File: src/rtl/uart_rx_fifo.sv
// uart_rx_fifo: oversampling UART receiver with 2-of-3 majority bit voting,
// per-frame configuration shadowing and a first-word-fall-through receive
// FIFO whose entries carry the character plus parity/framing/break flags.
module uart_rx_fifo #(
   parameter int OSR   = 16,
   parameter int DEPTH = 4
) (
   input  logic                   MCLK,
   input  logic                   reset,
   input  logic                   sampleTick,
   input  logic                   enable,
   input  logic                   Rx,
   input  logic [1:0]             cfgBits,
   input  logic                   cfgPEN,
   input  logic                   cfgPAR,
   input  logic                   cfgMSB,
   input  logic                   cfgSPB,
   input  logic                   cfgKEEP,
   input  logic                   pop,
   input  logic                   clrOE,
   output logic [7:0]             rdData,
   output logic                   rdPE,
   output logic                   rdFE,
   output logic                   rdBRK,
   output logic                   empty,
   output logic                   full,
   output logic [$clog2(DEPTH):0] count,
   output logic                   overrun,
   output logic                   busy
);

   localparam int CW = $clog2(OSR);
   localparam int AW = $clog2(DEPTH);
   localparam int EW = 11;                 // {brk, fe, pe, data[7:0]}

   localparam int S0_I   = OSR / 2 - 1;
   localparam int S1_I   = OSR / 2;
   localparam int S2_I   = OSR / 2 + 1;
   localparam int LAST_I = OSR - 1;

   localparam logic [CW-1:0] TICK_S0   = S0_I[CW-1:0];
   localparam logic [CW-1:0] TICK_S1   = S1_I[CW-1:0];
   localparam logic [CW-1:0] TICK_S2   = S2_I[CW-1:0];
   localparam logic [CW-1:0] TICK_LAST = LAST_I[CW-1:0];
   localparam logic [AW:0]   DEPTH_CNT = DEPTH[AW:0];
   localparam logic [AW:0]   CNT_ONE   = {{AW{1'b0}}, 1'b1};

   typedef enum logic [2:0] {
      IDLE,
      START,
      DATA,
      PARITY,
      STOP1,
      STOP2
   } state_t;

   // ------------------------------------------------------------------
   // Line synchronizer
   // ------------------------------------------------------------------
   logic rx_meta_q;
   logic rx_sync_q;

   // Two flops on the asynchronous serial line; both idle high.
   always_ff @(posedge MCLK or posedge reset) begin
      if (reset) begin
         rx_meta_q <= 1'b1;
         rx_sync_q <= 1'b1;
      end else begin
         rx_meta_q <= Rx;
         rx_sync_q <= rx_meta_q;
      end
   end

   // ------------------------------------------------------------------
   // Receive state machine
   // ------------------------------------------------------------------
   state_t          state_q;
   logic [CW-1:0]   tick_q;
   logic [2:0]      bit_cnt_q;
   logic            s0_q;
   logic            s1_q;
   logic [7:0]      data_q;
   logic            par_acc_q;
   logic            zero_q;
   logic            pe_q;
   logic            fe_q;
   logic            busy_q;
   logic            push_q;
   logic [EW-1:0]   push_entry_q;

   // Configuration captured at the start bit so mid-frame changes are ignored.
   logic [1:0]      bits_s_q;
   logic            pen_s_q;
   logic            par_s_q;
   logic            msb_s_q;
   logic            spb_s_q;
   logic            keep_s_q;

   logic            vote;
   logic            at_s2;
   logic            tick_wrap;
   logic [2:0]      len_m1;
   logic [2:0]      bit_pos;
   state_t          after_data;
   state_t          after_parity;

   // The third sample is taken live from the synchronizer at the vote tick.
   assign vote      = (s0_q & s1_q) | (s0_q & rx_sync_q) | (s1_q & rx_sync_q);
   assign at_s2     = (tick_q == TICK_S2);
   assign tick_wrap = (tick_q == TICK_LAST);
   assign len_m1    = {1'b0, bits_s_q} + 3'd4;
   // MSB-first frames fill the character from the top of its own width down.
   assign bit_pos   = msb_s_q ? (len_m1 - bit_cnt_q) : bit_cnt_q;

   assign after_parity = spb_s_q ? STOP2 : STOP1;
   assign after_data   = pen_s_q ? PARITY : after_parity;

   // Frame sequencing, bit voting, flag accumulation and push request.
   always_ff @(posedge MCLK or posedge reset) begin
      if (reset) begin
         state_q      <= IDLE;
         tick_q       <= '0;
         bit_cnt_q    <= '0;
         s0_q         <= 1'b1;
         s1_q         <= 1'b1;
         data_q       <= '0;
         par_acc_q    <= 1'b0;
         zero_q       <= 1'b1;
         pe_q         <= 1'b0;
         fe_q         <= 1'b0;
         busy_q       <= 1'b0;
         push_q       <= 1'b0;
         push_entry_q <= '0;
         bits_s_q     <= '0;
         pen_s_q      <= 1'b0;
         par_s_q      <= 1'b0;
         msb_s_q      <= 1'b0;
         spb_s_q      <= 1'b0;
         keep_s_q     <= 1'b0;
      end else begin
         push_q <= 1'b0;
         if (!enable) begin
            // Abandon any partial frame; FIFO contents are left alone.
            state_q <= IDLE;
            tick_q  <= '0;
            busy_q  <= 1'b0;
         end else if (sampleTick) begin
            if (state_q == IDLE) begin
               if (!rx_sync_q) begin
                  state_q   <= START;
                  busy_q    <= 1'b1;
                  tick_q    <= '0;
                  bit_cnt_q <= '0;
                  data_q    <= '0;
                  par_acc_q <= 1'b0;
                  zero_q    <= 1'b1;
                  pe_q      <= 1'b0;
                  fe_q      <= 1'b0;
                  bits_s_q  <= cfgBits;
                  pen_s_q   <= cfgPEN;
                  par_s_q   <= cfgPAR;
                  msb_s_q   <= cfgMSB;
                  spb_s_q   <= cfgSPB;
                  keep_s_q  <= cfgKEEP;
               end
            end else begin
               tick_q <= tick_wrap ? '0 : tick_q + 1'b1;
               if (tick_q == TICK_S0) begin
                  s0_q <= rx_sync_q;
               end
               if (tick_q == TICK_S1) begin
                  s1_q <= rx_sync_q;
               end
               case (state_q)
                  START: begin
                     if (at_s2 && vote) begin
                        // Line went back high: treat as noise.
                        state_q <= IDLE;
                        busy_q  <= 1'b0;
                        tick_q  <= '0;
                     end else if (tick_wrap) begin
                        state_q <= DATA;
                     end
                  end
                  DATA: begin
                     if (at_s2) begin
                        data_q[bit_pos] <= vote;
                        par_acc_q       <= par_acc_q ^ vote;
                        zero_q          <= zero_q & ~vote;
                     end
                     if (tick_wrap) begin
                        if (bit_cnt_q == len_m1) begin
                           state_q   <= after_data;
                           bit_cnt_q <= '0;
                        end else begin
                           bit_cnt_q <= bit_cnt_q + 1'b1;
                        end
                     end
                  end
                  PARITY: begin
                     if (at_s2) begin
                        // Even wants total XOR 0, odd wants 1.
                        pe_q   <= par_acc_q ^ vote ^ ~par_s_q;
                        zero_q <= zero_q & ~vote;
                     end
                     if (tick_wrap) begin
                        state_q <= after_parity;
                     end
                  end
                  STOP2: begin
                     if (at_s2 && !vote) begin
                        fe_q <= 1'b1;
                     end
                     if (tick_wrap) begin
                        state_q <= STOP1;
                     end
                  end
                  STOP1: begin
                     // Finish at the vote so the next start edge is not missed.
                     if (at_s2) begin
                        state_q      <= IDLE;
                        busy_q       <= 1'b0;
                        tick_q       <= '0;
                        push_q       <= keep_s_q | ~(pe_q | fe_q | ~vote);
                        push_entry_q <= {zero_q & ~vote, fe_q | ~vote, pe_q, data_q};
                     end
                  end
                  default: begin
                     state_q <= IDLE;
                     busy_q  <= 1'b0;
                     tick_q  <= '0;
                  end
               endcase
            end
         end
      end
   end

   assign busy = busy_q;

   // ------------------------------------------------------------------
   // Receive FIFO (first-word-fall-through)
   // ------------------------------------------------------------------
   logic [EW-1:0] mem_q [DEPTH];
   logic [AW-1:0] wr_ptr_q;
   logic [AW-1:0] rd_ptr_q;
   logic [AW:0]   count_q;
   logic          overrun_q;
   logic [AW-1:0] wr_ptr_d;
   logic [AW-1:0] rd_ptr_d;
   logic [AW:0]   count_d;
   logic          overrun_d;
   logic          empty_w;
   logic          full_w;
   logic          do_pop;
   logic          do_push;
   logic [EW-1:0] head;

   assign empty_w = (count_q == '0);
   assign full_w  = (count_q == DEPTH_CNT);
   assign do_pop  = pop & ~empty_w;
   // A pop in the same cycle frees the slot a full FIFO needs.
   assign do_push = push_q & (~full_w | do_pop);

   // Next-state for pointers, occupancy and the sticky overrun flag.
   always_comb begin
      wr_ptr_d  = wr_ptr_q;
      rd_ptr_d  = rd_ptr_q;
      count_d   = count_q;
      overrun_d = overrun_q;
      if (do_push) begin
         wr_ptr_d = wr_ptr_q + 1'b1;
      end
      if (do_pop) begin
         rd_ptr_d = rd_ptr_q + 1'b1;
      end
      if (do_push && !do_pop) begin
         count_d = count_q + CNT_ONE;
      end else if (do_pop && !do_push) begin
         count_d = count_q - CNT_ONE;
      end
      // Setting wins over clearing when both happen together.
      if (push_q && !do_push) begin
         overrun_d = 1'b1;
      end else if (clrOE) begin
         overrun_d = 1'b0;
      end
   end

   // FIFO bookkeeping registers.
   always_ff @(posedge MCLK or posedge reset) begin
      if (reset) begin
         wr_ptr_q  <= '0;
         rd_ptr_q  <= '0;
         count_q   <= '0;
         overrun_q <= 1'b0;
      end else begin
         wr_ptr_q  <= wr_ptr_d;
         rd_ptr_q  <= rd_ptr_d;
         count_q   <= count_d;
         overrun_q <= overrun_d;
      end
   end

   // Storage write; contents need no reset because reads are gated by empty.
   always_ff @(posedge MCLK) begin
      if (do_push) begin
         mem_q[wr_ptr_q] <= push_entry_q;
      end
   end

   assign head    = mem_q[rd_ptr_q];
   assign rdData  = empty_w ? 8'h00 : head[7:0];
   assign rdPE    = ~empty_w & head[8];
   assign rdFE    = ~empty_w & head[9];
   assign rdBRK   = ~empty_w & head[10];
   assign empty   = empty_w;
   assign full    = full_w;
   assign count   = count_q;
   assign overrun = overrun_q;

endmodule

File: config.mk
export PLATFORM = ihp-sg13g2
export DESIGN_NAME = uart_rx_fifo
export DESIGN_NICKNAME = d
export VERILOG_FILES = /design/src/rtl/uart_rx_fifo.sv
export SDC_FILE = /design/constraint.sdc
export NUM_CORES = 1
export LEC_CHECK = 0
export BUFFER_PORTS_ARGS = -buffer_cell sg13g2_buf_2
export CORE_MARGIN = 20
export CORE_UTILIZATION = 56
export CTS_BUF_LIST = sg13g2_buf_8
export CTS_CLUSTER_SIZE = 4
export DETAILED_ROUTE_END_ITERATION = 6
export PLACE_DENSITY = 0.76
export SYNTH_ARGS = -nofsm -noshare
export SYNTH_HDL_FRONTEND = slang
export SYNTH_SLANG_ARGS = --single-unit
File: constraint.sdc
create_clock -name MCLK -period 4 [get_ports MCLK]
set_input_delay 0.8 -clock MCLK [delete_from_list [all_inputs] [get_ports MCLK]]
set_output_delay 0.8 -clock MCLK [all_outputs]
set_load 0.02 [all_outputs]
==> results of run 1 <==
## final cells by class
| type | count | area, µm² | area share, % |
|---|---|---|---|
| Inverter | 14 | 76.2 | 0.757 |
| Timing Repair Buffer | 64 | 521 | 5.17 |
| Sequential cell | 98 | 4800 | 47.7 |
| Tie cell | 44 | 319 | 3.17 |
| Clock buffer | 17 | 401 | 3.98 |
| Clock inverter | 14 | 76.2 | 0.757 |
| Multi-Input combinational cell | 305 | 3880 | 38.5 |
## power breakdown
group / internal [mW] / total [mW] / switching, mW
logic: 0.222 / 0.404 / 0.182
registers: 1.40 / 1.45 / 0.0457
clock network: 0.320 / 0.561 / 0.241
total: 1.95 / 2.42 / 0.469
## sequential cells by signal, summed over array words and instances, names as in the netlist, 2 cells and up
name,flops
count,3
push_entry_q,11
mem_q,44
bit_cnt_q,3
bits_s_q,2
state_q,3
data_q,8
wr_ptr_q,2
rd_ptr_q,2
tick_q,4
## synthesized netlist by cell type, types with 7 or more instances
cell      count  area share, %
and2_1       11            1.1
a21oi_1      18            1.8
o21ai_1      40            3.9
nand3_1       7           0.69
nand2_1      21            1.6
buf_4         8            1.3
nand4_1       9            1.1
buf_2        12            1.2
inv_1        14           0.82
mux2_1       65             13
nor2_1       21            1.6
nor3_1       13            1.3
xnor2_1      10            1.6
mux4_1       11            4.5
nor2b_1      24            2.4
nand2b_1     11            1.1
dfrbpq_1     98             52
## layout by cell type (no fill, tap or decap), types with 3 or more instances in the layout
master	Yosys	final
nor3_2	4	4
nand2b_1	11	11
xnor2_1	10	10
nand3b_1	4	4
nor2b_2	3	3
buf_1	4	33
or3_1	5	5
dfrbpq_1	98	98
a22oi_1	3	3
tiehi	1	44
nand3_1	7	7
nand2_1	21	21
mux4_1	11	11
a21o_1	5	5
nor2b_1	24	24
nand4_1	9	9
o21ai_1	40	40
a21oi_1	18	18
nand2b_2	3	3
buf_8	6	17
mux2_1	65	65
mux2_2	3	3
a221oi_1	5	5
buf_2	12	31
nor3_1	13	13
nor2_1	21	21
and2_1	11	11
inv_1	14	28
## per-layer routing
metal   up-vias  global-route usage, %  wire length, µm
Metal5        -                      0                0
Metal1     1834                      -                -
Metal4        0                 0.0484              309
Metal3       60                   10.2             5580
Metal2     1520                   17.7             7530
## path summary, 6_finish.rpt
kind                            slack (ns)  cells past startpoint        start               to
worst max-delay path                  1.64                      5  rd_ptr_q[0]             rdPE
worst min-delay path                  0.20                      0    rx_meta_q        rx_sync_q
worst max register to register        2.48                      7   state_q[1]        data_q[3]
worst min register to register        0.20                      0    rx_meta_q        rx_sync_q
max in group asynchronous             2.60                      4        reset        par_acc_q
min in group asynchronous             0.88                      2        reset  push_entry_q[0]
## worst max-delay path, stage by stage (launching register included)
cell and delay (ns):
dfrbpq_1 0.25, buf_1 0.28, buf_1 0.30, mux4_1 0.30, nor2b_1 0.08, buf_2 0.12
## cell families (layout without fill, tap and decap cells)
family                    count (synthesis)  after routing  share of synthesized area [%]
muxes                                    79             79                           17.9
xor gates and xnor gates                 11             11                           1.73
DFF                                      98             98                           51.9
AOI/OAI and AO/OA                        71             71                           7.51
other                                     1             44                         0.0785
buffers and inverters                    46            109                           6.08
and+or+nand+nor                         144            144                           14.8
==> metrics.md, run 1 <==
| Metric | Value |
|---|---|
| Hold Crit Class | flop to flop |
| First-pass GRT wire length | 22.4 mm |
| Min cycle time layout | 2.36 ns |
| Boundary pin count | 32 |
| Crit-path max FO | 6 |
| GRT Overall Usage | 6.77% |
| Worst slew margin | 80.4% |
| Startpoint types | flop |
| Clock-pin slew of the registers on the worst-case setup and hold paths | 0.03 ns |
| Area delta synth->final | 8.91% |
| Gpl congestion | 0.488 |
| Clock Sinks | 98 |
| Via count | 3414 |
| Die Span Y | 169 µm |
| Starting density of the core | 57.8% |
| Pre-CTS WS | 1.88 ns |
| DP HPWL | 10.4 mm |
| Power density cells | 240 nW/µm² |
| Seq cells post-synth | 98 |
| Netlist cell types | 37 |
| Mapped Cells | 450 |
| Hold WS | 0.199 ns |
| Setup crit end kind | primary output |
| Count of final hold-check violations | 0 |
| DR DRC count | 0 |
| Worst skew pair latency | 0.23 ns |
| Hold buffers post-CTS | 0 |
| H-Tree Level Count | 4 |
| Initial DRC Count | 116 |
| Final instance area | 10100 µm² |
| Result of the run | finished, violations left |
| Initial antenna violation count | 0 |
| Post-route insts no fill | 556 |
| Synth Cell Area | 9250 µm² |
| Final ANT Viol Nets | 0 |
| VDD IR max | 0.00194 V |
| DRT Pass-1 Iters | 4 |
| FP Rows | 33 |
| Max-fanout violation count | 1 |
| Fill count | 780 |
| I/O Buffers | 31 |
| Largest net degree at the start of global routing | 17 |
| Failing checks | fanout limit |
| Unrepaired setup endpoints after global routing | false |
| Postcts setup bufs | 0 |
| Critical Path RT | 3.20 ns |
| Fin crit share | 58.9% |
| Die X | 169 µm |
| DP Area | 9590 µm² |
| CTS root buffer | buf_8 |
| Fin. max-slew vios | 0 |
| Placed cells | 525 |
| Die area | 28400 µm² |
| Kind of critical path | flop to primary output |
| Core Footprint | 16000 µm² |
| Antenna diodes | 0 |
| Core Util, Final | 63.0% |
| Synth Flop Type | dfrbpq_1 |
| Pleak | 428 nW |
| Mean Syn Cell Area | 20.6 µm² |
| Setup violators final | 0 |
| Vias per cell | 6.14 |
| Worst Max-Slew Pin Slew | 0.491 ns |
| Total power | 2.42 mW |
| TAP cells | 0 |
| Max clock buf depth | 2 |
| Post-Route Setup TNS | 0 ns |
| Max Freq | 424 MHz |
| Nets | 558 |
| Wire length per cell | 24.1 µm |
| Total grt overflow | 0 |
| Max-Cap Viols | 0 |
| Ratio of cells with drive above 1 in the final layout | 11.3% |
| CTS-repair resized insts | 0 |
| Vias in the first global route | 3580 |
| Yosys warns | 1 |
| Final setup margin | 1.64 ns |
| Post-Route WL | 13.4 mm |
| Arrival time worst endpoint | 1.56 ns |
| CTS tree | done |
| CTS Buf Count | 17 |
| Clk_skew | 0.00347 ns |
| Sequential fraction of the synthesis area | 51.9% |
Power figures use the tool's default switching activity.
==> run 2, diff against run 1 <==
--- a/config.mk
+++ b/config.mk
@@ -11,7 +11,7 @@
 export CTS_BUF_LIST = sg13g2_buf_8
 export CTS_CLUSTER_SIZE = 4
 export DETAILED_ROUTE_END_ITERATION = 6
-export PLACE_DENSITY = 0.76
+export PLACE_DENSITY = 0.79
 export SYNTH_ARGS = -nofsm -noshare
 export SYNTH_HDL_FRONTEND = slang
 export SYNTH_SLANG_ARGS = --single-unit
==> constraint.sdc (replaced) <==
create_clock -name MCLK -period 2.1 [get_ports MCLK]
set_input_delay 0.42 -clock MCLK [delete_from_list [all_inputs] [get_ports MCLK]]
set_output_delay 0.42 -clock MCLK [all_outputs]
set_load 0.02 [all_outputs]
==> metrics.md, run 2 (synthesis results as in run 1) <==
| Metric | Value |
|---|---|
| Result of the run | finished, violations left |
| Setup crit end kind | primary output |
| Gpl congestion | 0.486 (-0.33%) |
| Metal4 routed WL | 132 µm (-57%) |
| Startpoint types | flop |
| Pre-CTS WS | 0.477 ns (-1.41 ns) |
| Post-Route WL | 13.6 mm (+1.3%) |
| Die Span Y | 169 µm (unchanged) |
| Initial DRC Count | 155 (+34%) |
| Worst slew margin | 78.3% (-2.1 points) |
| Reg2Reg Depth | 6 (-1) |
| Unrepaired setup endpoints after global routing | false |
| Clock-pin slew of the registers on the worst-case setup and hold paths | 0.03 ns (about the same) |
| Die area | 28400 µm² (unchanged) |
| Power density cells | 457 nW/µm² (+90%) |
| Wire length per cell | 24.4 µm (+0.90%) |
| Fill count | 775 (-0.64%) |
| Reg-to-reg setup timing slack | 0.60 ns (-1.88 ns) |
| Crit-path max FO | 8 (+2) |
| Core Footprint | 16000 µm² (unchanged) |
| CTS Buf Count | 17 (unchanged) |
| Critical Path RT | 1.68 ns (-1.52 ns) |
| Total grt overflow | 0 (unchanged) |
| CTS-repair resized insts | 0 (unchanged) |
| Kind of critical path | flop to primary output |
| Via count | 3330 (-2.5%) |
| Starting density of the core | 57.8% (unchanged) |
| Wire length on Metal3 | 5.57 mm (-0.16%) |
| Min cycle time layout | 1.76 ns |
| H-Tree Level Count | 4 (unchanged) |
| Final instance area | 10100 µm² (+0.27%) |
| Arrival time worst endpoint | 1.34 ns (-0.22 ns) |
| First-pass GRT wire length | 21.8 mm (-2.7%) |
| Clk_skew | 0.00702 ns (+0.00356 ns) |
| Hold buffers post-CTS | 0 (unchanged) |
| CTS tree | done |
| Biggest register | mem_q |
| Failing checks | fanout limit |
| R2R Path End | mem_q[3][2] |
| Area delta synth->final | 9.20% |
| WL Metal2 | 7.89 mm (+4.7%) |
| Total power | 4.61 mW (+91%) |
| DR DRC count | 0 (unchanged) |
| DRT Pass-1 Iters | 4 (unchanged) |
| Pleak | 426 nW (-0.31%) |
| Antenna diodes | 0 (unchanged) |
| Max-Cap Viols | 0 (unchanged) |
| DP Area | 9620 µm² (+0.28%) |
| Max-fanout violation count | 1 (unchanged) |
| Count of final hold-check violations | 0 (unchanged) |
| FP Rows | 33 (unchanged) |
| Max reg flops | 44 (unchanged) |
| I/O Buffers | 31 (unchanged) |
| Die X | 169 µm (unchanged) |
| VDD IR max | 0.00367 V (+89%) |
| Fin. max-slew vios | 0 (unchanged) |
| RR Startpoint | count[1] |
| Worst skew pair latency | 0.23 ns (about the same) |
| Clock Sinks | 98 (unchanged) |
| Postcts setup bufs | 0 (unchanged) |
| Regs by FF count | mem_q (44), push_entry_q (11), data_q (8) |
| Setup violators final | 0 (unchanged) |
| Boundary pin count | 32 (unchanged) |
| Setup crit end | rdData[5] |
| Vias in the first global route | 3443 (-3.8%) |
| Max clock buf depth | 2 (unchanged) |
| Ratio of cells with drive above 1 in the final layout | 12.0% (+0.68 points) |
| Fin crit share | 83.6% |
| Final ANT Viol Nets | 0 (unchanged) |
| Vias per cell | 5.97 (-2.8%) |
| Largest net degree at the start of global routing | 17 (unchanged) |
| Max Freq | 570 MHz |
| Final setup margin | 0.344 ns (-1.30 ns) |
| Initial antenna violation count | 0 (unchanged) |
| Post-Route Setup TNS | 0 ns (unchanged) |
| GRT Overall Usage | 6.67% (-0.094 points) |
| CTS root buffer | buf_8 |
| Nets | 560 (+0.36%) |
| Most frequent cells in the layout | 98 x dfrbpq_1, 65 x mux2_1, 44 x tiehi, 40 x o21ai_1, 34 x buf_2 |
| DP HPWL | 10.4 mm (-0.31%) |
| Hold Crit Class | flop to flop |
| Worst Setup SP | count[2] |
| Core Util, Final | 63.2% (+0.17 points) |
| TAP cells | 0 (unchanged) |
| Most common cell after layout, fill and taps aside | dfrbpq_1 |
| Worst Max-Slew Pin Slew | 0.545 ns (+0.0538 ns) |
-- run 2: cell types whose count changed in the layout (fill, tap and decap cells not counted) --
cell   change
buf_1      -2
buf_2      +3
buf_4      +1
-- run 2: worst min-delay path by stage --
stage	from	slack, ns	depth (start not counted)	endpoint
floorplan	rx_meta_q	0.18	0	rx_sync_q
global placement	rx_meta_q	0.19	0	rx_sync_q
detailed placement	rx_meta_q	0.19	0	rx_sync_q
CTS	rx_meta_q	0.20	0	rx_sync_q
global route	rx_meta_q	0.20	0	rx_sync_q
finish	rx_meta_q	0.19	0	rx_sync_q
-- run 2: power breakdown --
group / total (mW) / internal, mW / switching [mW]
clock network: 1.08 / 0.610 / 0.468
logic: 0.758 / 0.426 / 0.332
registers: 2.78 / 2.68 / 0.100
-- run 2: stage by stage --
stage | hold WS [ns] | instances
2_1_floorplan | 0.184 | 493
3_3_place_gp | 0.188 | 527
3_5_place_dp | 0.191 | 527
4_1_cts | 0.197 | 558
5_1_grt | 0.202 | 558
6_report | 0.195 | 558
-- run 2: area by class of cell --
| type | instances | area, µm² | share of cell area [%] |
|---|---|---|---|
| sequential | 98 | 4800 | 47.5 |
| multi-input combinational | 305 | 3880 | 38.4 |
| timing repair buffer | 66 | 548 | 5.43 |
| clock buffer | 17 | 401 | 3.97 |
| tie | 44 | 319 | 3.16 |
| clock inverter | 14 | 76.2 | 0.755 |
| inverter | 14 | 76.2 | 0.755 |
-- run 2: worst max-delay path, cell delays in order, from the launching register on --
cell,delay (ns)
dfrbpq_1,0.18
buf_1,0.14
nor3_1,0.34
buf_1,0.26
nor2b_1,0.08
buf_2,0.11
-- run 2: metal layers --
| layer | part of all wire (%) | track usage (%) | vias up |
|---|---|---|---|
| Metal4 | 0.97 | 0 | 0 |
| Metal5 | 0 | 0 | - |
| Metal3 | 41 | 9.93 | 35 |
| Metal1 | - | - | 1827 |
| Metal2 | 58 | 17.7 | 1468 |
